$ cat config.mk
export PLATFORM = asap7
export DESIGN_NAME = stack_controller
export DESIGN_NICKNAME = d
export VERILOG_FILES = /design/src/rtl/stack_controller.sv
export SDC_FILE = /design/constraint.sdc
export NUM_CORES = 1
export LEC_CHECK = 0
export ABC_AREA = 1
export BUFFER_PORTS_ARGS = -buffer_cell BUFx4_ASAP7_75t_R
export CORE_ASPECT_RATIO = 1.75
export CORE_UTILIZATION = 50
export CORNER = TC
export DETAILED_ROUTE_END_ITERATION = 8
export PLACE_DENSITY = 0.78
export SETUP_SLACK_MARGIN = 40.0
export SLEW_MARGIN = 25
export SYNTH_ARGS = -nofsm -noshare
export SYNTH_HDL_FRONTEND = slang
export SYNTH_SLANG_ARGS = --single-unit
$ cat constraint.sdc
# times in ps, capacitances in fF
create_clock -name clock -period 650 [get_ports clock]
set_input_delay 65 -clock clock [delete_from_list [all_inputs] [get_ports clock]]
set_output_delay 65 -clock clock [all_outputs]
set_load 0.5 [all_outputs]
$ cat src/rtl/stack_controller.sv
// Stack sequencer: owns the stack pointer and drives a dual-port memory.
// Serves PUSH/POP/TOP/CLEAR over a 4-phase req/ack handshake.
module stack_controller #(
   parameter int N           = 1024,
   parameter int M           = 32,
   parameter int IND_SIZE    = $clog2(N),
   parameter int WAIT_CYCLES = 2
) (
   input  logic                clock,
   input  logic                reset,
   input  logic                req,
   input  logic [1:0]          op,
   input  logic [M-1:0]        data_in,
   output logic                ack,
   output logic [M-1:0]        data_out,
   output logic                err,
   output logic                empty,
   output logic                full,
   output logic [IND_SIZE-1:0] mem_ind1,
   output logic [IND_SIZE-1:0] mem_ind2,
   output logic [M-1:0]        mem_in,
   output logic                mem_beta,
   input  logic [M-1:0]        mem_out2
);

   localparam int CW = (WAIT_CYCLES > 1) ? $clog2(WAIT_CYCLES) : 1;

   localparam logic [1:0] OP_PUSH  = 2'b00;
   localparam logic [1:0] OP_POP   = 2'b01;
   localparam logic [1:0] OP_TOP   = 2'b10;
   localparam logic [1:0] OP_CLEAR = 2'b11;

   localparam logic [IND_SIZE:0]   SP_ONE   = 1;
   localparam logic [IND_SIZE:0]   SP_FULL  = (IND_SIZE+1)'(N);
   localparam logic [IND_SIZE-1:0] IND_ONE  = 1;
   localparam logic [CW-1:0]       CNT_ONE  = 1;
   localparam logic [CW-1:0]       CNT_INIT = CW'(WAIT_CYCLES - 1);

   typedef enum logic [1:0] {
      S_IDLE,
      S_WRITE,
      S_WAIT,
      S_DONE
   } state_t;

   state_t            state;
   state_t            next;
   logic [IND_SIZE:0] sp;
   logic [CW-1:0]     counter;
   logic [1:0]        op_q;
   logic              reject;

   assign empty    = (sp == '0);
   assign full     = (sp == SP_FULL);
   assign mem_ind2 = sp[IND_SIZE-1:0] - IND_ONE;

   // A request that cannot be served from the current fill level.
   assign reject = ((op == OP_PUSH) && full) ||
                   (((op == OP_POP) || (op == OP_TOP)) && empty);

   // State register.
   always_ff @(posedge clock) begin
      if (reset) state <= S_IDLE;
      else       state <= next;
   end

   // Next-state selection.
   always_comb begin
      next = state;
      unique case (state)
         S_IDLE: begin
            if (req) begin
               if (reject || (op == OP_CLEAR)) next = S_DONE;
               else if (op == OP_PUSH)         next = S_WRITE;
               else                            next = S_WAIT;
            end
         end
         S_WRITE: next = S_DONE;
         S_WAIT:  if (counter == '0) next = S_DONE;
         S_DONE:  if (!req) next = S_IDLE;
         default: next = S_IDLE;
      endcase
   end

   // Stack pointer, memory port drive and handshake outputs.
   always_ff @(posedge clock) begin
      if (reset) begin
         sp       <= '0;
         counter  <= '0;
         op_q     <= OP_PUSH;
         ack      <= 1'b0;
         err      <= 1'b0;
         data_out <= '0;
         mem_beta <= 1'b0;
         mem_ind1 <= '0;
         mem_in   <= '0;
      end else begin
         unique case (state)
            S_IDLE: begin
               if (req) begin
                  op_q <= op;
                  if (reject) begin
                     err <= 1'b1;
                     ack <= 1'b1;
                  end else begin
                     err <= 1'b0;
                     unique case (op)
                        OP_PUSH: begin
                           mem_ind1 <= sp[IND_SIZE-1:0];
                           mem_in   <= data_in;
                           mem_beta <= 1'b1;
                        end
                        OP_POP, OP_TOP: counter <= CNT_INIT;
                        OP_CLEAR: begin
                           sp  <= '0;
                           ack <= 1'b1;
                        end
                        default: ;
                     endcase
                  end
               end
            end
            S_WRITE: begin
               mem_beta <= 1'b0;
               sp       <= sp + SP_ONE;
               ack      <= 1'b1;
            end
            S_WAIT: begin
               if (counter == '0) begin
                  data_out <= mem_out2;
                  if (op_q == OP_POP) sp <= sp - SP_ONE;
                  ack <= 1'b1;
               end else begin
                  counter <= counter - CNT_ONE;
               end
            end
            S_DONE: if (!req) ack <= 1'b0;
            default: ;
         endcase
      end
   end

endmodule

Yosys cells after proc, flatten, opt, wreduce, memory -nomap -nowiden --
Index checks and enable logic that the tools add are counted.
Operators by class: add/sub/neg operators 4, eq/ne operators 17, muxes and demuxes 28, bitwise logic cells 2, reductions and logical operators 20
Operators by type and width (count):
- $mux 11 | 5
- $pmux 11 s3 | 1
- $reduce_and 4->1 | 4
- $ne 2x2->1 const B | 7
- $mux 1 | 13
- $add 11x1->11 const B | 1
- $eq 11x11->1 const B | 1
- $logic_not 11->1 | 1
- $sub 11x1->11 const B | 1
- $mux 2 | 5
- $sub 10x1->10 const B | 1
- $eq 2x2->1 const B | 4
- $pmux 2 s4 | 1
- $eq 2x1->1 const B | 3
- $reduce_and 6->1 | 1
- $logic_not 2->1 | 2
- $pmux 1 s2 | 2
- $pmux 1 s4 | 1
- $reduce_and 2->1 | 2
- $reduce_bool 2->1 | 2
- $logic_or 1x1->1 | 3
- $ne 3x3->1 const B | 1
- $reduce_and 3->1 | 1
- $reduce_bool 3->1 | 1
- other kinds (5) | 7
Storage, ports and cells: register bits 93, input port bits 69, output and inout port bits 89, word-level logic and storage cells 81

Depth between registers and ports, before layout --
Gate-level depths: netlist of run 1.
word-level depth 8, gate-level depth with buffers 13, gate-level depth less buffers 12

Least setup slack after synthesis of run 1 --
OpenSTA, ideal clock, no wires.
path kind register to register, start point register state[1], end point register sp[10], setup time 21.6 ps, arrival time 288.8 ps, data required time 628.4 ps, path slack 339.7 ps, stages on the path, launching flop included 14, buffers on the path 1, clock period less this slack 310.3 ps, cell sequence DFFHQNx1 -> BUFx6f -> INVx5 -> NAND2x2 -> INVx2 -> FAx1 -> NOR3x1 -> NAND2x1 -> NOR2x2 -> NAND2x1 -> NAND2x1 -> AOI21x1 -> NAND2x1 -> AOI21x1
Between the ends: cells in the longest elaborated chain, start to end 3, elaborated cells on any way between the ends 11, classes of those cells 7 x eq/ne; 1 x mux; 3 x reduce/logical
Ends and longest elaborated chain:
- from (decl) | RTL line 46 | state_t state;
- from (signal assigned) | RTL line 64 | else state <= next;
- $eq 2x2->1, or another cell as far along | RTL line 98 | unique case (state)
- $ne 2x2->1 (no line) / $reduce_bool 3->1 (equally long branches)
- $reduce_and 6->1 (no line)
- to (signal assigned) | RTL line 125 | sp <= sp + SP_ONE;
- to (signal assigned) | RTL line 131 | if (op_q == OP_POP) sp <= sp - SP_ONE;
- to (decl) | RTL line 48 | logic [IND_SIZE:0] sp;
Parallel ways exist; a longest one is shown, timed or not. A chain may end at the register's enable or synchronous reset.

Worst setup path after layout of run 1 --
start point register sp[2], end point register mem_ind1[4]
Between the ends: cells in the longest elaborated chain, start to end 5, elaborated cells on any way between the ends 7, classes of those cells 1 x eq/ne; 1 x bitwise; 5 x reduce/logical
Ends and longest elaborated chain:
- $eq 11x11->1 / $logic_not 11->1 (equally long branches) | RTL line 54, 53
- $logic_and 1x1->1 (on tied branches) | RTL line 58, 59
- $logic_or 1x1->1 (*) | RTL line 58 | assign reject = ((op == OP_PUSH) && full) ||
- $not 1->1 (no line) (*)
- $reduce_and 4->1 (no line) (*)
- to (signal assigned) | RTL line 109 | mem_ind1 <= sp[IND_SIZE-1:0];
- to (decl) | RTL line 19 | output logic [IND_SIZE-1:0] mem_ind1,
Mark *: on every way between the ends. The rest lies on a longest branch, timed or not.

==> results of run 1 <==
==> logic make-up after synthesis <==
logic type | after synthesis | synth area share, %
xor+xnor | 15 | 3.40
compound gates | 166 | 27.5
simple gates | 133 | 18.5
flops | 93 | 38.3
fa+ha+maj | 1 | 0.288
buf+inv | 144 | 12.0
==> synth_stat cells (7+ instances only) <==
library cell / number / area, sq um
DFFHQNx1: 93 / 27.1
BUFx2: 18 / 1.31
OA21x2: 16 / 1.63
AO21x1: 9 / 0.787
NAND2x1: 34 / 2.97
OR3x1: 36 / 3.15
BUFx3: 7 / 0.612
OAI21x1: 40 / 4.67
AOI21x1: 57 / 6.65
XOR2x2: 14 / 2.25
OA211x2: 32 / 3.73
NOR2x1: 25 / 2.19
INVx1: 106 / 4.64
AOI211x1: 10 / 1.75
AND2x2: 11 / 0.962
==> power breakdown <==
group / total, mW / internal [mW] / switching, mW
logic: 0.489 / 0.256 / 0.233
clock network: 0.0995 / 0.0344 / 0.0651
registers: 0.277 / 0.245 / 0.0326
==> worst max-delay path: cells and delay by family (launching register included) <==
family | cells | cell delay (ps)
AO/OA/AOI/OAI | 1 | 18
flip-flops | 1 | 78
AND/OR/NAND/NOR | 6 | 183
buffers and inverters | 2 | 99
==> layer usage <==
| metal | vias up | GRT usage (%) | routed length (microns) |
|---|---|---|---|
| M1 | 2054 | - | - |
| M2 | 2645 | 17.7 | 487 |
| M3 | 282 | 21.7 | 834 |
| M4 | 112 | 1.80 | 83 |
| M5 | 0 | 4.25 | 90 |
| M6 | 0 | 0 | 0 |
| M7 | - | 0 | 0 |
==> registers in the layout, indices dropped and copies added, names as in the netlist <==
name      cells
data_out     32
mem_in       32
sp           11
mem_ind1     10
op_q          2
state         2
ack           1
counter       1
err           1
mem_beta      1
==> final cells by class <==
class | instances | share of cell area (%)
timing repair buffer | 162 | 18.8
inverter | 111 | 5.63
sequential | 93 | 30.2
clock buffer | 10 | 1.15
multi-input combinational | 315 | 39.2
tap | 116 | 3.77
clock inverter | 6 | 1.20
==> worst paths after layout <==
path,from,end,slack [ps],cells after the start
min,data_in[17],mem_in[17],20,3
min reg2reg,mem_in[14],mem_in[14],51,1
max,sp[2],mem_ind1[4],223,9
max reg2reg,sp[2],mem_ind1[4],223,9
==> impl_metrics.toml, run 1 <==
[timing]
worstMarginPinSlew_ps = 214
fmax_mhz = 2340
slew_violations = 0
layout_setup_ws_ps = 223
setup_viol = 0
fin_crit_sh_pct = 65.7
fin_hold_ws_ps = 19.9
finalSetupTns_ps = 0
slew_headroom_pct = 33.2
fin_skew_ps = 5.18
hold_viol_final = 0
rsz0062_at_grt = "false"
period_minus_slack_ps = 427

[clock_network]
cts_tree = "done"
cts-resized-gates = 0
clockBufferDepth = 2
clk_pin_slew_ps = 33
worst_skew_pair.late_latency_ps = 67
post_cts.repair.setup_buffers = 0
cts_htree_levels = 3
cts_root_buf = "BUFx4"
clock-sinks = 93
cts_buffers = 9
hold_buffers = 0

[setup_path]
critPathSlowestCell = "DFFHQNx1"
critical_path.max_fanout = 58
critPathCaptureType = "flop"
critical_path_required_ps = 700
crit_top_cell = "NOR2x2"
cp_cell_sequence = "INVx2, NOR2x2, AND2x4, AND3x4, NOR2x2, NAND2x2, BUFx6f, NOR2x1, AOI211x1"
critPathKind = "reg2reg"
cp-start-kind = "flop"
cp_slowest_stage_delay_ps = 78
cp.arrival_ps = 477

[yosys]
synth_flop_cell = "DFFHQNx1"
syn_area_per_cell_sq_um = 0.128
synthCells = 552
synth_seq_area_share_pct = 38.3
synthesis.area_sq_um = 70.8
syn_nets = 622
async_reset_ff_share_pct = 0
ys_types = 35
ys_seq_elements = 93
ys_warn_count = 1

[layout]
post-route-util_pct = 63.9
final_cell_mix = "166 x BUFx4, 104 x INVx1, 93 x DFFHQNx1, 57 x AOI21x1, 40 x OAI21x1"
regArea_sq_um = 27.1
syn2layout_area_growth_pct = 26.6
final_common_cell = "BUFx4"
drive_above_1_share_pct = 39.3
fill_cells = 760
final_cell_area_sq_um = 89.7
layout.nets = 762
multiInputGateArea_sq_um = 35.2
num_antenna_cells = 0
layoutNonFillerInstCount = 813

[detailed_routing]
finalWirelength_mm = 1.50
dr_total_vias = 5093
avgViaCountPerCell = 6.26
wl_per_cell_microns = 1.84
dr.pass1.iters = 2
drc = 0
drtIter0Drc = 126
antenna_left = 0

[flow_run]
cap_viol_max_count = 0

[power_and_ir_drop]
power.total_mw = 0.865
p_leak_nw = 83.6
pwr_density_cell_mw_per_mm2 = 9650
ir_worst_vdd_mv = 2.66

[floorplan]
die-area_sq_um = 195
ios = 158
dieHeight_microns = 17.7
placeableCoreArea_sq_um = 140
num_rows = 58
floorplan.initialDensity_pct = 50.4
die_x_microns = 11.0

[run_status]
status = "completed"

[placed_design]
place_congestion = 0.541
placed_cells = 795
hpwl_mm = 1.18
placed_area_sq_um = 87.1
post-place-ws_ps = 239
portBuffers = 157

[global_route]
grt_usage_pct = 9.45
grt_max_degree = 59
grt_pass1_vias = 5007
overflow = 0
grt_pass1_wl_mm = 2.40

[worst_hold_path]
hp-class = "in2reg"
(Power assumes the default switching activity.)
==> inputs of run 2 (changes only) <==
- ABC_AREA: 1 -> 0
- clock period: 650 -> 450 ps (I/O delays scaled with it)
==> run 2 against run 1 <==
- global-route usage increased by 0.28 points
- register-to-register slack lost 140 ps
- sequential power up 15%
- largest power group is now registers
- count of clock-buffer cells in the layout grew 3
- largest cell class unchanged
- wire length rose by 0.40%
- die area shrank 4.6%
- flip-flop and latch count unchanged
==> impl_metrics.toml, run 2 <==
[clock_network]
worst_skew_pair.late_latency_ps = 65
clock-sinks = 93
clockBufferDepth = 2
clk_pin_slew_ps = 31
cts_tree = "done"
cts_buffers = 9
post_cts.repair.setup_buffers = 0
cts_htree_levels = 3
cts_root_buf = "BUFx4"

[global_route]
grt_max_degree = 68
grt_pass1_wl_mm = 2.33
overflow = 0
grt_usage_pct = 9.73
grt_pass1_vias = 4900

[setup_path]
critical_path.max_fanout = 9
cp-start-kind = "flop"
critPathKind = "reg2out"
critPathCaptureType = "output port"
cp.arrival_ps = 349
critical_path_required_ps = 405

[yosys]
syn_area_per_cell_sq_um = 0.128
synth_seq_area_share_pct = 40.5
synth.most_common_cell = "INVx1"
synthesis.area_sq_um = 67.0
synthCells = 522
ys_seq_elements = 93
synth_area_leader_cell = "DFFHQNx1"
syn_nets = 592
synth.top_cells.by_count = "98 x INVx1, 93 x DFFHQNx1, 87 x NAND2x1, 84 x OA211x2, 31 x BUFx2"
async_reset_ff_share_pct = 0
synth_area_leaders = "DFFHQNx1 40%, OA211x2 15%, NAND2x1 11%"
synth_top_area_share_pct = 40.5
synth_flop_cell = "DFFHQNx1"
ys_types = 37
ys_warn_count = 1

[layout]
final_cell_area_sq_um = 85.8
layoutNonFillerInstCount = 777
reg_top3 = "data_out (32), mem_in (32), sp (11)"
final_common_cell = "BUFx4"
final_cell_mix = "166 x BUFx4, 97 x INVx1, 92 x DFFHQNx1, 87 x NAND2x1, 84 x OA211x2"
layout.nets = 730
drive_above_1_share_pct = 47.2
num_antenna_cells = 0
syn2layout_area_growth_pct = 28.1

[power_and_ir_drop]
ir_worst_vdd_mv = 2.35
combPwrFrac_pct = 37.5
sw_frac_of_total_pct = 30.4
power.total_mw = 0.766
p_int_mw = 0.533
p_leak_nw = 82.8
pwr_density_cell_mw_per_mm2 = 8920
p_seq_share_pct = 41.5
p_sw_mw = 0.233
pwr-share-clk_pct = 21.0

[worst_hold_path]
hp-class = "in2reg"

[detailed_routing]
drtIter0Drc = 140
dr_total_vias = 5047
avgViaCountPerCell = 6.50
dr.pass1.iters = 4
antenna_left = 0
wl_per_cell_microns = 1.93
finalWirelength_mm = 1.50
drc = 0

[placed_design]
post-place-ws_ps = 84.0
placed_cells = 760
portBuffers = 157
place_congestion = 0.551
placed_area_sq_um = 83.7
hpwl_mm = 1.16

[timing]
fmax_mhz = 2540
slew_headroom_pct = 50.3
slew_violations = 0
setup_viol = 0
rsz0062_at_grt = "false"
worstMarginPinSlew_ps = 159
fin_skew_ps = 5.05
period_minus_slack_ps = 394
hold_viol_final = 0
finalSetupTns_ps = 0
fin_crit_sh_pct = 87.5
layout_setup_ws_ps = 56.0

[run_status]
status = "completed"

[flow_run]
cap_viol_max_count = 0

[floorplan]
placeableCoreArea_sq_um = 131
die_x_microns = 10.8
floorplan.initialDensity_pct = 51.0
die-area_sq_um = 186
num_rows = 56
ios = 158
dieHeight_microns = 17.3
[run 2: cell types whose count changed in the layout (fill, tap and decap cells not counted), sizes merged, moves of 14 or more]
cell   before  now
AOI21      57    4
NAND2      40   87
NOR2       29    5
OA211      32   84
OAI21      40    3
OR3        36   10
XOR2       14    0
[run 2: final timing paths]
kind	from	to	slack, ps	depth (start not counted)
worst max register to register	state[0]	sp[3]	85	7
worst max-delay path	sp[4]	mem_ind2[9]	56	5
worst min register to register	ack	ack	62	1
worst min-delay path	mem_out2[14]	data_out[14]	13	2
[run 2: repair_timing]
action	CTS	global route
hold buffers	0	1
endpoints found under the setup margin	1	1
gates resized for setup	1	1
endpoints found under the hold margin	0	1
[run 2: logic make-up (layout without fill, tap and decap cells)]
| group | after synthesis | in the layout | share of synthesized area [%] |
|---|---|---|---|
| flops | 93 | 93 | 40.5 |
| compound gates | 129 | 129 | 24.7 |
| fa+ha+maj | 1 | 1 | 0.305 |
| xor+xnor | 9 | 9 | 2.15 |
| buf+inv | 140 | 283 | 11.9 |
| simple gates | 150 | 150 | 20.5 |
[run 2: final cells by class]
type,count,area [sq um]
repair buffers,168,17.1
well taps,112,3.27
multi-input cells,289,31.9
inverters,99,4.36
clock inverters,3,0.292
fillers,717,45.6
flip-flops and latches,93,27.1
clock buffers,13,1.71
[run 2: worst max-delay path: stages, from the launching register on]
cell and delay (ps):
DFFHQNx1 83, AND4x2 61, AND3x1 43, AND3x1 33
XNOR2x2 37, BUFx4 25
[run 2: metal layers]
layer	vias to the layer above	track usage [%]	wire length, microns	part of all wire (%)
M1	2015	-	-	-
M2	2595	18.3	462	31
M3	319	21.2	782	52
M4	118	2.71	136	9.1
M5	0	5.12	120	8.0
M6	0	0	0	0
M7	-	0	0	0
[run 2: stage by stage]
| step | hold WS [ps] | utilization [%] |
|---|---|---|
| global route | 9.11 | 65.3 |
| global placement | 61.6 | 63.7 |
| detailed placement | 61.5 | 63.7 |
| floorplan | 55.5 | - |
| finish | 13.1 | 65.3 |
| CTS | 0.301 | 65.2 |
[run 2: power by group through the flow]
| stage | Sequential (mW) | Clock, mW | Combinational, mW |
|---|---|---|---|
| global placement | 0.328 | 0 | 0.284 |
| detailed placement | 0.329 | 0 | 0.287 |
| floorplan | 0.320 | 0 | 0.197 |
| CTS | 0.318 | 0.163 | 0.288 |
| finish | 0.318 | 0.161 | 0.287 |
| global route | 0.320 | 0.169 | 0.300 |
==> inputs of run 3 (changes only) <==
==> constraint.sdc (replaced) <==
# times in ps, capacitances in fF
create_clock -name clock -period 450 [get_ports clock]
set_input_delay 90 -clock clock [delete_from_list [all_inputs] [get_ports clock]]
set_output_delay 90 -clock clock [all_outputs]
set_load 0.5 [all_outputs]
==> run 3 against run 2 <==
- core utilization increased by 0.55 points
- register-to-register slack barely moved
- global-route usage rose by 0.20 points
- highest routed layer unchanged
- critical path type unchanged
==> impl_metrics.toml, run 3 (synthesized netlist as in run 2, its figures left out) <==
[setup_path]
cp_cell_sequence = "AND2x2, AND3x2, AND3x1, XNOR2x2, BUFx4"
critPathBufInv = 1
critical_path.max_fanout = 6
cp_slowest_stage_delay_ps = 72
critPathCaptureType = "output port"
critPathSlowestCell = "DFFHQNx2"
critical_path_required_ps = 360
cp-start-kind = "flop"
critPathKind = "reg2out"
cp.arrival_ps = 309
cp_top_family = "simple AND/OR/NAND/NOR gates"

[timing]
rsz0062_at_grt = "false"
fin_hold_ws_ps = 47.0
slew_violations = 0
setup_viol = 0
period_minus_slack_ps = 399
fmax_mhz = 2510
layout_setup_ws_ps = 51.4
fin_skew_ps = 5.66
fin_crit_sh_pct = 88.6
finalSetupTns_ps = 0
slew_headroom_pct = 55.8
worstMarginPinSlew_ps = 142
hold_viol_final = 0

[power_and_ir_drop]
p_sw_mw = 0.234
p_int_mw = 0.539
p_seq_share_pct = 40.9
sw_frac_of_total_pct = 30.3
p_leak_nw = 84.4
pwr_density_cell_mw_per_mm2 = 8920
combPwrFrac_pct = 38.5
ir_worst_vdd_mv = 2.32
power.total_mw = 0.772
pwr-share-clk_pct = 20.7

[placed_design]
place_congestion = 0.562
portBuffers = 157
hpwl_mm = 1.17
post-place-ws_ps = 81.6

[detailed_routing]
dr_total_vias = 5071
dr.pass1.iters = 4
drc = 0
wl_per_cell_microns = 1.94
finalWirelength_mm = 1.52
avgViaCountPerCell = 6.47
antenna_left = 0
drtIter0Drc = 125

[layout]
final_cell_mix = "166 x BUFx4, 97 x INVx1, 90 x DFFHQNx1, 87 x NAND2x1, 84 x OA211x2"
post-route-util_pct = 65.9
reg_top3 = "data_out (32), mem_in (32), sp (11)"
fill_cells = 703
num_antenna_cells = 0
syn2layout_area_growth_pct = 29.2
drive_above_1_share_pct = 48.2
layout.nets = 738
final_common_cell = "BUFx4"

[clock_network]
clk_pin_slew_ps = 30
cts_tree = "done"
hold_buffers = 0
cts_root_buf = "BUFx4"
clockBufferDepth = 2
cts_buffers = 9
clock-sinks = 93
cts_htree_levels = 3
worst_skew_pair.late_latency_ps = 66

[global_route]
grt_pass1_wl_mm = 2.36
grt_usage_pct = 9.93
grt_pass1_vias = 4950
overflow = 0
grt_max_degree = 68

[floorplan]
floorplan.initialDensity_pct = 51.0
die-area_sq_um = 186
die_x_microns = 10.8
placeableCoreArea_sq_um = 131
num_rows = 56
ios = 158
dieHeight_microns = 17.3

[flow_run]
cap_viol_max_count = 0

[run_status]
status = "completed"

[worst_hold_path]
hp-class = "in2reg"
## run 3: per-layer routing
metal / part of all wire, % / GRT usage [%] / vias up / wire length [microns]
M1: - / - / 2030 / -
M2: 32 / 18.6 / 2604 / 480
M3: 52 / 21.6 / 304 / 789
M4: 7.8 / 2.47 / 133 / 118
M5: 8.6 / 5.56 / 0 / 130
M6: 0 / 0 / 0 / 0
M7: 0 / 0 / - / 0
## run 3: layout make-up
class | count | area (sq um) | area share (%)
repair buffers | 176 | 17.9 | 20.6
well taps | 112 | 3.27 | 3.77
flip-flops and latches | 93 | 27.2 | 31.4
clock buffers | 12 | 1.68 | 1.94
multi-input cells | 289 | 32.0 | 36.9
inverters | 99 | 4.36 | 5.04
clock inverters | 3 | 0.292 | 0.337
## run 3: worst register-to-register path: stages (launching register included)
cell and delay (ps):
DFFHQNx1 87, AND4x1 58, AND4x2 44, OR3x2 48, BUFx6f 61, NAND2x1 27
OA211x2 38
## run 3: power by group through the flow
stage,clock [mW],combinational [mW],sequential [mW]
CTS,0.162,0.293,0.317
finish,0.160,0.297,0.316
global route,0.168,0.311,0.318
detailed placement,0,0.288,0.328
global placement,0,0.286,0.328
floorplan,0,0.197,0.320
## run 3: metrics by stage
stage	instances	instance area, sq um
CTS	778	86.1
detailed placement	760	83.7
global route	784	86.6
global placement	760	83.7
floorplan	522	67.0
finish	784	86.6
## run 3: timing repair
item,in CTS,in global routing
cloned,0,0
pin swaps,1,0
endpoints found under the setup margin,3,1
endpoints found under the hold margin,0,0
resized for setup,5,0
setup buffers,3,6
## run 3: worst paths after layout
| path | start | end | slack (ps) | depth (start not counted) |
|---|---|---|---|---|
| setup reg to reg | sp[7] | mem_in[7] | 85 | 6 |
| setup / recovery | sp[1] | mem_ind2[9] | 51 | 5 |
| hold reg to reg | ack | ack | 62 | 1 |
| hold / removal | reset | state[0] | 47 | 2 |
